$ cat src/rtl/apb_master.sv
// APB requester: accepts one valid/ready command, runs a single SETUP+ACCESS transfer,
// and returns read data with error/timeout status on a valid/ready response port.
module apb_master #(
    parameter int DW     = 32,
    parameter int AW     = 5,
    parameter int TO_CYC = 16,
    localparam int SW    = DW / 8
) (
    input  logic          pclk,
    input  logic          presetn,
    input  logic          i_cmd_valid,
    output logic          o_cmd_ready,
    input  logic          i_cmd_write,
    input  logic [AW-1:0] i_cmd_addr,
    input  logic [DW-1:0] i_cmd_wdata,
    input  logic [SW-1:0] i_cmd_strb,
    output logic          o_rsp_valid,
    input  logic          i_rsp_ready,
    output logic [DW-1:0] o_rsp_rdata,
    output logic          o_rsp_err,
    output logic          o_rsp_timeout,
    output logic [AW-1:0] o_paddr,
    output logic          o_pwrite,
    output logic          o_psel,
    output logic          o_penable,
    output logic [DW-1:0] o_pwdata,
    output logic [SW-1:0] o_pstrb,
    input  logic [DW-1:0] i_prdata,
    input  logic          i_pready,
    input  logic          i_pslverr
);

    localparam int CW = $clog2(TO_CYC + 1);

    typedef enum logic [1:0] {IDLE, SETUP, ACCESS, RESP} state_t;

    state_t        state_q, state_d;
    logic [CW-1:0] cnt_q, cnt_d;
    logic [AW-1:0] paddr_q, paddr_d;
    logic          pwrite_q, pwrite_d;
    logic          psel_q, psel_d;
    logic          penable_q, penable_d;
    logic [DW-1:0] pwdata_q, pwdata_d;
    logic [SW-1:0] pstrb_q, pstrb_d;
    logic          rsp_valid_q, rsp_valid_d;
    logic [DW-1:0] rsp_rdata_q, rsp_rdata_d;
    logic          rsp_err_q, rsp_err_d;
    logic          rsp_timeout_q, rsp_timeout_d;

    logic          last_wait;
    assign last_wait = (cnt_q == CW'(TO_CYC - 1));

    always_ff @(posedge pclk or negedge presetn) begin
        if (!presetn) begin
            state_q       <= IDLE;
            cnt_q         <= '0;
            paddr_q       <= '0;
            pwrite_q      <= 1'b0;
            psel_q        <= 1'b0;
            penable_q     <= 1'b0;
            pwdata_q      <= '0;
            pstrb_q       <= '0;
            rsp_valid_q   <= 1'b0;
            rsp_rdata_q   <= '0;
            rsp_err_q     <= 1'b0;
            rsp_timeout_q <= 1'b0;
        end else begin
            state_q       <= state_d;
            cnt_q         <= cnt_d;
            paddr_q       <= paddr_d;
            pwrite_q      <= pwrite_d;
            psel_q        <= psel_d;
            penable_q     <= penable_d;
            pwdata_q      <= pwdata_d;
            pstrb_q       <= pstrb_d;
            rsp_valid_q   <= rsp_valid_d;
            rsp_rdata_q   <= rsp_rdata_d;
            rsp_err_q     <= rsp_err_d;
            rsp_timeout_q <= rsp_timeout_d;
        end
    end

    always_comb begin
        state_d = state_q;
        case (state_q)
            IDLE:    if (i_cmd_valid) state_d = SETUP;
            SETUP:   state_d = ACCESS;
            ACCESS:  if (i_pready || last_wait) state_d = RESP;
            RESP:    if (i_rsp_ready) state_d = IDLE;
            default: state_d = IDLE;
        endcase
    end

    always_comb begin
        cnt_d         = cnt_q;
        paddr_d       = paddr_q;
        pwrite_d      = pwrite_q;
        psel_d        = psel_q;
        penable_d     = penable_q;
        pwdata_d      = pwdata_q;
        pstrb_d       = pstrb_q;
        rsp_valid_d   = rsp_valid_q;
        rsp_rdata_d   = rsp_rdata_q;
        rsp_err_d     = rsp_err_q;
        rsp_timeout_d = rsp_timeout_q;
        case (state_q)
            IDLE: begin
                if (i_cmd_valid) begin
                    paddr_d   = i_cmd_addr;
                    pwrite_d  = i_cmd_write;
                    pwdata_d  = i_cmd_wdata;
                    pstrb_d   = i_cmd_write ? i_cmd_strb : '0;
                    psel_d    = 1'b1;
                    penable_d = 1'b0;
                end
            end
            SETUP: begin
                penable_d = 1'b1;
                cnt_d     = '0;
            end
            ACCESS: begin
                // pwrite/pstrb drop with psel so they read 0 whenever the bus is idle
                if (i_pready) begin
                    psel_d        = 1'b0;
                    penable_d     = 1'b0;
                    pwrite_d      = 1'b0;
                    pstrb_d       = '0;
                    rsp_rdata_d   = (pwrite_q || i_pslverr) ? '0 : i_prdata;
                    rsp_err_d     = i_pslverr;
                    rsp_timeout_d = 1'b0;
                    rsp_valid_d   = 1'b1;
                end else if (last_wait) begin
                    psel_d        = 1'b0;
                    penable_d     = 1'b0;
                    pwrite_d      = 1'b0;
                    pstrb_d       = '0;
                    rsp_rdata_d   = '0;
                    rsp_err_d     = 1'b1;
                    rsp_timeout_d = 1'b1;
                    rsp_valid_d   = 1'b1;
                end else if (cnt_q != {CW{1'b1}}) begin
                    cnt_d = cnt_q + CW'(1);
                end
            end
            RESP: begin
                if (i_rsp_ready) rsp_valid_d = 1'b0;
            end
            default: ;
        endcase
    end

    assign o_cmd_ready   = (state_q == IDLE);
    assign o_rsp_valid   = rsp_valid_q;
    assign o_rsp_rdata   = rsp_rdata_q;
    assign o_rsp_err     = rsp_err_q;
    assign o_rsp_timeout = rsp_timeout_q;
    assign o_paddr       = paddr_q;
    assign o_pwrite      = pwrite_q;
    assign o_psel        = psel_q;
    assign o_penable     = penable_q;
    assign o_pwdata      = pwdata_q;
    assign o_pstrb       = pstrb_q;

endmodule
$ cat config.mk
export PLATFORM = ihp-sg13g2
export DESIGN_NAME = apb_master
export DESIGN_NICKNAME = d
export VERILOG_FILES = /design/src/rtl/apb_master.sv
export SDC_FILE = /design/constraint.sdc
export NUM_CORES = 1
export LEC_CHECK = 0
export BUFFER_PORTS_ARGS = -buffer_cell sg13g2_buf_2
export CAP_MARGIN = 20
export CORE_ASPECT_RATIO = 0.75
export CORE_MARGIN = 24
export CORE_UTILIZATION = 50
export CTS_BUF_LIST = sg13g2_buf_4
export DETAILED_ROUTE_END_ITERATION = 12
export HOLD_SLACK_MARGIN = 0.02
export PLACE_DENSITY = 0.91
export RECOVER_POWER = 25
export SETUP_SLACK_MARGIN = 0.05
export SLEW_MARGIN = 10
export SYNTH_ARGS = -nofsm -noshare
export SYNTH_HDL_FRONTEND = slang
export SYNTH_SLANG_ARGS = --single-unit
$ cat constraint.sdc
create_clock -name pclk -period 2.2 [get_ports pclk]
set_input_delay 0.44 -clock pclk [delete_from_list [all_inputs] [get_ports pclk]]
set_output_delay 0.44 -clock pclk [all_outputs]
set_load 0.05 [all_outputs]
==> results_dict.tcl, run 1 <==
set metrics [dict create \
    slew_viol_final 0 \
    grt_max_degree 17 \
    nets 579 \
    cts_tree "built" \
    power_mw 6.28 \
    arrival_ns 1.75 \
    grt-ovfl-total 0 \
    vias_per_cell 5.83 \
    num_io_pins 160 \
    p_seq_share_pct 51.9 \
    finalCriticalPeriod_ns 1.59 \
    combPwrFrac_pct 37.8 \
    place.detailed.hpwl_um 12900 \
    setup_viol 0 \
    syn2layout_area_growth_pct 27.8 \
    relSlewSlack_pct 87.4 \
    tightest_slew_ns 0.316 \
    synth_area_leaders "dfrbpq_1 (65%), mux2_1 (11%), nand4_1 (5.7%), o21ai_1 (5.6%), inv_1 (3.0%)" \
    start_kind "register" \
    drive_gt1_share_pct 35.1 \
    skew_ns 0.00994 \
    path_max_fanout 8 \
    synthTopCellsByCount "dfrbpq_1 (86), o21ai_1 (40), mux2_1 (38), inv_1 (36), nand4_1 (34)" \
    clkPwrFrac_pct 10.3 \
    yosysWarnings 1 \
    h-tree-depth 4 \
    placed_area_um2 7990 \
    powerDensity_nw_per_um2 758 \
    hp-class "reg -> reg" \
    syn-mean-instance-area_um2 21.7 \
    clock.fmax_mhz 628 \
    cts.clk_slew.worst_paths_ns 0.04 \
    ant_nets 0 \
    startpoint "cnt_q[0]$_DFFE_PN0P_" \
    layout_setup_ws_ns 0.607 \
    wl_um 15800 \
    critPathRequiredTime_ns 2.36 \
    cts_buffer_depth 2 \
    synth_top_area_cell "dfrbpq_1" \
    critical_path_class "reg -> reg" \
    die_y_um 147 \
    p_leak_nw 322 \
    syn_inst 299 \
    dr.pass1.iters 4 \
    ys_types 23 \
    antenna_cells 0 \
    ir_worst_vdd_v 0.00688 \
    holdCritStartpoint "o_penable$_DFFE_PN0P_" \
    antenna_found_initial 0 \
    cts_buffers 17 \
    initial_core_util_pct 52.2 \
    tap_cells 0 \
    violations "max-fanout violations" \
    status "finished with violations" \
    r2r-start "cnt_q[0]$_DFFE_PN0P_" \
    grt.total_usage_pct 8.04 \
    grt_pass1_vias 3139 \
    crit_path_end_kind "register" \
    maxCapViolCount 0 \
    final_cell_area_um2 8290 \
    place.gp.congestion 0.548 \
    drv_fanout 1 \
    routedWlPerCell_um 31.2 \
    switchingPower_mw 2.22 \
    cts_resized 0 \
    fp.dieW_um 180 \
    period_share_pct 72.4 \
    syn-num-nets 379 \
    netlist.area_leader.share_pct 65.0 \
    grt_first_pass_wirelength_um 23200 \
    post-cts-setup-buffers 0 \
    rows 25 \
    grt_setup_unrepaired "false" \
    dp_worst_setup_slack_ns 0.560 \
    first_iter_violations 177 \
    tns_ns 0 \
    clock_latency_ns 0.28 \
    fill_cells 544 \
    ctsHoldBuffers 0 \
    final_util_pct 66.7 \
    synth_area_um2 6490 \
    swShare_pct 35.4 \
    ys.flop_type "dfrbpq_1" \
    cts_root_buf "buf_4" \
    io_buffer_count 159 \
    dieArea_um2 26300 \
    seq_area_frac_synth_pct 65.0 \
    vias 2954 \
    coreArea_um2 12400 \
    yosysMostFrequentCell "dfrbpq_1" \
    synth-seq-cells 86 \
    cts.sinks 86 \
    hold_viol_final 0 \
    drc_errors 0 \
    p_int_mw 4.06 \
]
## worst max-delay path, stage by stage, from the launching register on
cell	delay, ns
dfrbpq_1	0.24
nand4_1	0.15
o21ai_1	0.31
and2_1	0.27
buf_1	0.21
buf_1	0.21
o21ai_1	0.09
## through the flow
step / std cells / hold WS [ns]
detailed placement: 480 / 0.279
finish: 507 / 0.286
global placement: 480 / 0.284
floorplan: 299 / 0.270
global route: 507 / 0.295
CTS: 507 / 0.290
## registers in the layout (all words and copies together), names as in the netlist
register,cells
cnt_q,5
o_paddr,5
o_penable,1
o_psel,1
o_pstrb,4
o_pwdata,32
o_pwrite,1
o_rsp_err,1
o_rsp_rdata,32
o_rsp_timeout,1
o_rsp_valid,1
state_q,2
## routing by layer
layer / up-vias / wire length [um] / track usage, % / part of all wire [%]
Metal1: 1507 / - / - / -
Metal2: 1387 / 9110 / 21.7 / 58
Metal3: 60 / 6250 / 11.3 / 39
Metal4: 0 / 471 / 0.272 / 3.0
Metal5: - / 0 / 0 / 0
## area by class of cell
cell class	instances	area (um2)	share of cell area, %
Sequential cell	86	4210	50.8
Clock buffer	17	247	2.98
Timing Repair Buffer	202	1760	21.2
Multi-Input combinational cell	156	1820	22.0
Clock inverter	10	54.4	0.657
Inverter	36	196	2.36
## layout by cell type, fill, tap and decap left out
cell	instances
a21o_1	1
a21oi_1	4
a22oi_1	2
and2_1	3
and4_1	1
buf_1	42
buf_2	160
buf_4	17
dfrbpq_1	86
inv_1	46
mux2_1	38
nand2_1	10
nand3_1	8
nand3b_1	1
nand4_1	34
nor2_1	7
nor2b_1	3
nor2b_2	1
nor3_1	1
o21ai_1	40
xnor2_1	1
xor2_1	1
## power by group through the flow
stage / logic (mW) / clock network [mW] / registers, mW
final: 2.37 / 0.649 / 3.26
after global routing: 2.50 / 0.721 / 3.31
after CTS: 2.39 / 0.662 / 3.26
after detailed placement: 2.38 / 0 / 3.28
after global placement: 2.34 / 0 / 3.26
after floorplan: 0.685 / 0 / 4.23
## final timing paths
check / slack, ns / cells past startpoint / end
setup / recovery: 0.61 / 6 / o_rsp_rdata[4]$_DFFE_PN0P_
hold / removal: 0.29 / 2 / o_penable$_DFFE_PN0P_
setup reg to reg: 0.61 / 6 / o_rsp_rdata[4]$_DFFE_PN0P_
hold reg to reg: 0.29 / 2 / o_penable$_DFFE_PN0P_
max in group asynchronous: 1.06 / 4 / o_pwdata[2]$_DFFE_PN0P_
min in group asynchronous: 0.49 / 1 / o_pwdata[9]$_DFFE_PN0P_
## cells by family (layout without fill, tap and decap cells)
family / after synthesis / in the layout / synth area share, %
AOI/OAI and AO/OA: 47 / 47 / 6.68
xor gates and xnor gates: 2 / 2 / 0.448
buffers and inverters: 57 / 265 / 6.97
DFF: 86 / 86 / 65.0
muxes: 38 / 38 / 10.6
and+or+nand+nor: 69 / 69 / 10.3
Power figures use the tool's default switching activity.
==> inputs of run 2 (changes only) <==
==> constraint.sdc (replaced) <==
create_clock -name pclk -period 1.6 [get_ports pclk]
set_input_delay 0.32 -clock pclk [delete_from_list [all_inputs] [get_ports pclk]]
set_output_delay 0.32 -clock pclk [all_outputs]
set_load 0.05 [all_outputs]
==> run 2 against run 1 <==
The flow still finishes with violations (max-fanout violations). First-iteration DRC count increased by 8.5%. Final area about the same. Non-clock buffer count grew 1. Final cell count is 0.20% higher. Combinational power up 38%. Via count grew 1.2%. Sequential power is 37% higher. Register-to-register slack got worse by 0.30 ns. Sequential share of layout area about the same. Die area stayed put. Largest cell class unchanged. Highest routed layer is now Metal5.
==> results_dict.tcl, run 2 (synthesized netlist as in run 1, its figures left out) <==
set metrics [dict create \
    status "finished with violations" \
    violations "max-fanout violations" \
    mostFrequentLayoutCell "buf_2" \
    cts_tree "built" \
    maxCapViolCount 0 \
    start_kind "register" \
    first_iter_violations 192 \
    finalCriticalPeriod_ns 1.29 \
    routedWlPerCell_um 31.3 \
    h-tree-depth 4 \
    wl_metal3_um 6180 \
    grt_max_degree 17 \
    whs_ns 0.192 \
    vias 2990 \
    cts_root_buf "buf_4" \
    grt-ovfl-total 0 \
    ant_nets 0 \
    cts.sinks 86 \
    die_y_um 147 \
    vias_per_cell 5.89 \
    place.gp.congestion 0.545 \
    tns_ns 0 \
    p_leak_nw 315 \
    critPathRequiredTime_ns 1.76 \
    wl_um 15900 \
    cts_resized 0 \
    syn2layout_area_growth_pct 27.8 \
    fp.dieW_um 180 \
    dieArea_um2 26300 \
    hp-class "in -> reg" \
    period_share_pct 80.5 \
    antenna_found_initial 0 \
    grt.total_usage_pct 8.04 \
    coreArea_um2 12400 \
    wl_metal4_um 602 \
    ir_worst_vdd_v 0.0119 \
    nets 580 \
    io_buffer_count 159 \
    skew_ns 0.00653 \
    tightest_slew_ns 0.247 \
    slew_viol_final 0 \
    arrival_ns 1.45 \
    powerDensity_nw_per_um2 1040 \
    clock_latency_ns 0.29 \
    crit_path_end_kind "register" \
    multi_input_area_um2 1820 \
    drv_fanout 1 \
    relSlewSlack_pct 90.2 \
    ctsHoldBuffers 0 \
    tap_cells 0 \
    post-cts-setup-buffers 0 \
    cts_buffer_depth 2 \
    grt_setup_unrepaired "false" \
    num_io_pins 160 \
    path_max_fanout 8 \
    grt_first_pass_wirelength_um 22900 \
    drive_gt1_share_pct 34.6 \
    cts.clk_slew.worst_paths_ns 0.05 \
    antenna_cells 0 \
    rows 25 \
    drc_errors 0 \
    fill_cells 573 \
    grt_pass1_vias 3114 \
    hold_viol_final 0 \
    metal2Wirelength_um 9090 \
    regArea_um2 4210 \
    place.detailed.hpwl_um 13100 \
    setup_viol 0 \
    dr.pass1.iters 4 \
    clock.fmax_mhz 776 \
    final_cell_mix "buf_2 (158), dfrbpq_1 (86), inv_1 (46)" \
    cts_buffers 17 \
    initial_core_util_pct 52.2 \
    critical_path_class "reg -> reg" \
]
-- run 2: changes by cell type in the layout (fill, tap and decap cells not counted) --
| cell | change |
|---|---|
| buf_2 | -2 |
| buf_1 | +3 |
-- run 2: stage by stage --
stage | util, % | total power [mW] | cell area, um2 | instances | setup WS (ns)
final | 66.7 | 8.63 | 8290 | 508 | 0.312
after global routing | 66.7 | 9.00 | 8290 | 508 | 0.195
after CTS | 66.8 | 8.69 | 8300 | 508 | 0.338
after detailed placement | 64.4 | 7.80 | 8000 | 481 | 0.230
after global placement | 64.4 | 7.70 | 8000 | 481 | 0.306
after floorplan | - | 6.76 | 6490 | 299 | 0.296
-- run 2: report_power, final --
group | internal (mW) | switching [mW]
registers | 4.15 | 0.325
logic | 1.03 | 2.24
clock network | 0.406 | 0.484
-- run 2: path summary, 6_finish.rpt --
path | startpoint | end | slack, ns | cells after the start
worst max register to register | cnt_q[0]$_DFFE_PN0P_ | o_rsp_rdata[20]$_DFFE_PN0P_ | 0.31 | 6
worst min register to register | cnt_q[4]$_DFFE_PN0P_ | cnt_q[4]$_DFFE_PN0P_ | 0.29 | 1
worst min-delay path | i_prdata[31] | o_rsp_rdata[31]$_DFFE_PN0P_ | 0.19 | 3
max in group asynchronous | presetn | o_rsp_rdata[3]$_DFFE_PN0P_ | 0.74 | 3
worst max-delay path | cnt_q[0]$_DFFE_PN0P_ | o_rsp_rdata[20]$_DFFE_PN0P_ | 0.31 | 6
min in group asynchronous | presetn | o_pwdata[15]$_DFFE_PN0P_ | 0.32 | 1
-- run 2: worst max-delay path, stage by stage (launching register included) --
cell,delay [ns]
dfrbpq_1,0.24
nand4_1,0.15
o21ai_1,0.14
buf_1,0.20
buf_1,0.20
nand4_1,0.17
o21ai_1,0.07
-- run 2: cell type report --
cell class,count,share of cell area [%]
sequential,86,50.8
multi-input combinational,156,22.0
timing repair buffer,203,21.2
clock buffer,17,2.98
inverter,36,2.36
clock inverter,10,0.656
-- run 2: metal layers --
layer,up-vias,global-route usage (%),part of all wire (%)
Metal1,1512,-,-
Metal2,1370,22.1,57
Metal3,106,11.2,39
Metal4,2,0,3.8
Metal5,-,0,0.19
==> inputs of run 3 (changes only) <==
--- a/config.mk
+++ b/config.mk
@@ -5,15 +5,16 @@
 export SDC_FILE = /design/constraint.sdc
 export NUM_CORES = 1
 export LEC_CHECK = 0
+export ABC_AREA = 1
 export BUFFER_PORTS_ARGS = -buffer_cell sg13g2_buf_2
 export CAP_MARGIN = 20
 export CORE_ASPECT_RATIO = 0.75
 export CORE_MARGIN = 24
-export CORE_UTILIZATION = 50
+export CORE_UTILIZATION = 46
 export CTS_BUF_LIST = sg13g2_buf_4
 export DETAILED_ROUTE_END_ITERATION = 12
 export HOLD_SLACK_MARGIN = 0.02
-export PLACE_DENSITY = 0.91
+export PLACE_DENSITY = 0.88
 export RECOVER_POWER = 25
 export SETUP_SLACK_MARGIN = 0.05
 export SLEW_MARGIN = 10
==> constraint.sdc (replaced) <==
create_clock -name pclk -period 1.1 [get_ports pclk]
set_input_delay 0.22 -clock pclk [delete_from_list [all_inputs] [get_ports pclk]]
set_output_delay 0.22 -clock pclk [all_outputs]
set_load 0.05 [all_outputs]
==> run 3 against run 2 <==
The run still ends with max-fanout violations unresolved. Area after synthesis rose by 5.0%. Final cell count rose by 15%. Via count rose by 4.5%. Combinational power rose by 54%. Flip-flop and latch count did not move. Power rose by 49%. Utilization fell by 4.2 points. Clock skew rose by 0.0033 ns. Register-to-register slack got worse by 0.20 ns. Sequential power rose by 45%. Die area rose by 9.8%. First-iteration DRC count fell by 18%. Critical endpoint is now o_rsp_rdata[10]$_DFFE_PN0P_. Largest cell class unchanged. Highest routed layer is now Metal4.
==> results_dict.tcl, run 3 <==
set metrics [dict create \
    finalCriticalPeriod_ns 0.986 \
    grt_pass1_vias 3432 \
    cts_buffers 17 \
    start_kind "register" \
    violations "max-fanout violations" \
    nets 658 \
    syn_inst 361 \
    cts.clk_slew.worst_paths_ns 0.04 \
    p_leak_nw 394 \
    clkPwrFrac_pct 10.1 \
    crit_path_end_kind "register" \
    place.detailed.hpwl_um 13500 \
    drc_errors 0 \
    clock.fmax_mhz 1010 \
    skew_ns 0.00983 \
    dp.cells 550 \
    yosysMostFrequentCell "nand2_1" \
    final_cell_mix "buf_2 (172), nand2_1 (101), dfrbpq_1 (82)" \
    routedWlPerCell_um 27.8 \
    dieArea_um2 28900 \
    ys_types 19 \
    syn-num-nets 441 \
    synth_area_leaders "dfrbpq_1 (62%), nand2_1 (11%), mux2_1 (9.9%), nand3_1 (5.9%), nor2b_1 (4.9%)" \
    ir_worst_vdd_v 0.0243 \
    rows 27 \
    vias_per_cell 5.33 \
    cts_tree "built" \
    tightest_slew_ns 0.244 \
    wl_um 16300 \
    setup_viol 0 \
    fp.dieW_um 189 \
    powerDensity_nw_per_um2 1430 \
    ys.flop_type "dfrbpq_1" \
    first_iter_violations 158 \
    p_seq_share_pct 50.6 \
    hold_viol_final 0 \
    h-tree-depth 4 \
    tap_cells 0 \
    cts.sinks 86 \
    place.gp.congestion 0.566 \
    mostFrequentLayoutCell "buf_2" \
    critical_path_class "reg -> reg" \
    grt.total_usage_pct 7.58 \
    clock_latency_ns 0.29 \
    antenna_found_initial 0 \
    p_int_mw 8.31 \
    hp-class "in -> reg" \
    dr.pass1.iters 4 \
    ant_nets 0 \
    power_mw 12.8 \
    coreArea_um2 14300 \
    relSlewSlack_pct 90.3 \
    slew_viol_final 0 \
    drv_fanout 1 \
    status "finished with violations" \
    netlist.area_leader.share_pct 61.9 \
    grt_first_pass_wirelength_um 24600 \
    synthTopCellsByCount "nand2_1 (104), dfrbpq_1 (86), nand3_1 (44), mux2_1 (37), nor2b_1 (37)" \
    synth_area_um2 6810 \
    vias 3126 \
    drive_gt1_share_pct 36.5 \
    final_util_pct 62.5 \
    syn-mean-instance-area_um2 18.9 \
    arrival_ns 1.16 \
    swShare_pct 35.3 \
    yosysWarnings 1 \
    synth-seq-cells 86 \
    path_max_fanout 7 \
    io_buffer_count 159 \
    grt_max_degree 17 \
    maxCapViolCount 0 \
    num_io_pins 160 \
    seq_area_frac_synth_pct 61.9 \
    synth_top_area_cell "dfrbpq_1" \
    grt-ovfl-total 0 \
    cts_root_buf "buf_4" \
    combPwrFrac_pct 39.3 \
    die_y_um 153 \
    antenna_cells 0 \
    syn2layout_area_growth_pct 31.4 \
    switchingPower_mw 4.53 \
    grt_setup_unrepaired "true" \
    cts_buffer_depth 2 \
    initial_core_util_pct 47.6 \
    period_share_pct 89.7 \
    layoutNonFillerInstCount 586 \
    critPathRequiredTime_ns 1.27 \
    tns_ns 0 \
]
==> run 3: changes by cell type after synthesis, sizes merged, moves of 22 or more <==
cell	change
nand2	+99
o21ai	-38
nand3	+36
nor2b	+33
nand4	-34
inv	-22
==> run 3: worst paths after layout <==
kind                       cells past startpoint                        start                           to  slack [ns]
setup / recovery                               8         cnt_q[1]$_DFFE_PN0P_  o_rsp_rdata[10]$_DFFE_PN0P_        0.11
hold / removal                                 2              i_cmd_wdata[18]     o_pwdata[18]$_DFFE_PN0P_        0.12
setup reg to reg                               8         cnt_q[1]$_DFFE_PN0P_  o_rsp_rdata[10]$_DFFE_PN0P_        0.11
hold reg to reg                                2  o_rsp_rdata[21]$_DFFE_PN0P_  o_rsp_rdata[21]$_DFFE_PN0P_        0.29
max in group asynchronous                      3                      presetn  o_rsp_rdata[29]$_DFFE_PN0P_        0.31
min in group asynchronous                      1                      presetn      o_pwdata[4]$_DFFE_PN0P_        0.24
==> run 3: power groups by stage <==
| stage | clock, mW | combinational, mW | sequential (mW) |
|---|---|---|---|
| finish | 1.29 | 5.05 | 6.49 |
| floorplan | 0 | 1.35 | 8.45 |
| detailed placement | 0 | 5.01 | 6.54 |
| global route | 1.46 | 5.38 | 6.60 |
| global placement | 0 | 4.89 | 6.50 |
| CTS | 1.32 | 5.02 | 6.50 |
==> run 3: cell type report <==
cell class,instances,area (um2)
clock buffers,17,247
clock inverters,10,54.4
fillers,724,5360
inverters,14,76.2
multi-input cells,244,2390
flip-flops and latches,86,4220
repair buffers,215,1960
==> run 3: layer usage <==
metal | vias to the layer above | share of wire, % | wire (um) | GRT usage (%)
Metal1 | 1682 | - | - | -
Metal2 | 1408 | 55 | 8920 | 19.0
Metal3 | 36 | 44 | 7200 | 12.1
Metal4 | 0 | 1.2 | 194 | 0
Metal5 | - | 0 | 0 | 0
==> run 3: cell families (layout without fill, tap and decap cells) <==
kind of cell,after synthesis,count (layout),synth area share (%)
multiplexers,37,37,9.86
flip-flops,86,86,61.9
buffers and inverters,31,256,3.33
AND/OR/NAND/NOR,200,200,24.0
AO/OA/AOI/OAI,7,7,0.958
==> run 3: repair_timing <==
| action | CTS | global route |
|---|---|---|
| gates resized for setup | 3 | 18 |
| endpoints found under the hold margin | 0 | 0 |
| endpoints found under the setup margin | 8 | 52 |
| hold buffers | 0 | 0 |
| pin swaps | 0 | 3 |
| setup buffers | 0 | 9 |
==> run 3: critical path: stages, from the launching register on <==
cell      delay [ns]
dfrbpq_2        0.21
nand2_2         0.06
nor2_2          0.08
nand2_2         0.07
nand2_2         0.07
nand2_2         0.15
buf_2           0.15
nand2_1         0.04
nand2_1         0.05
==> run 3: metrics by stage <==
stage	worst slack (ns)	hold slack, ns	instance area [um2]
floorplan	0.0794	0.274	6810
global placement	0.0966	0.276	8560
detailed placement	0.0291	0.279	8560
CTS	0.0510	0.103	8880
global route	0.0307	0.0765	8950
finish	0.114	0.122	8950
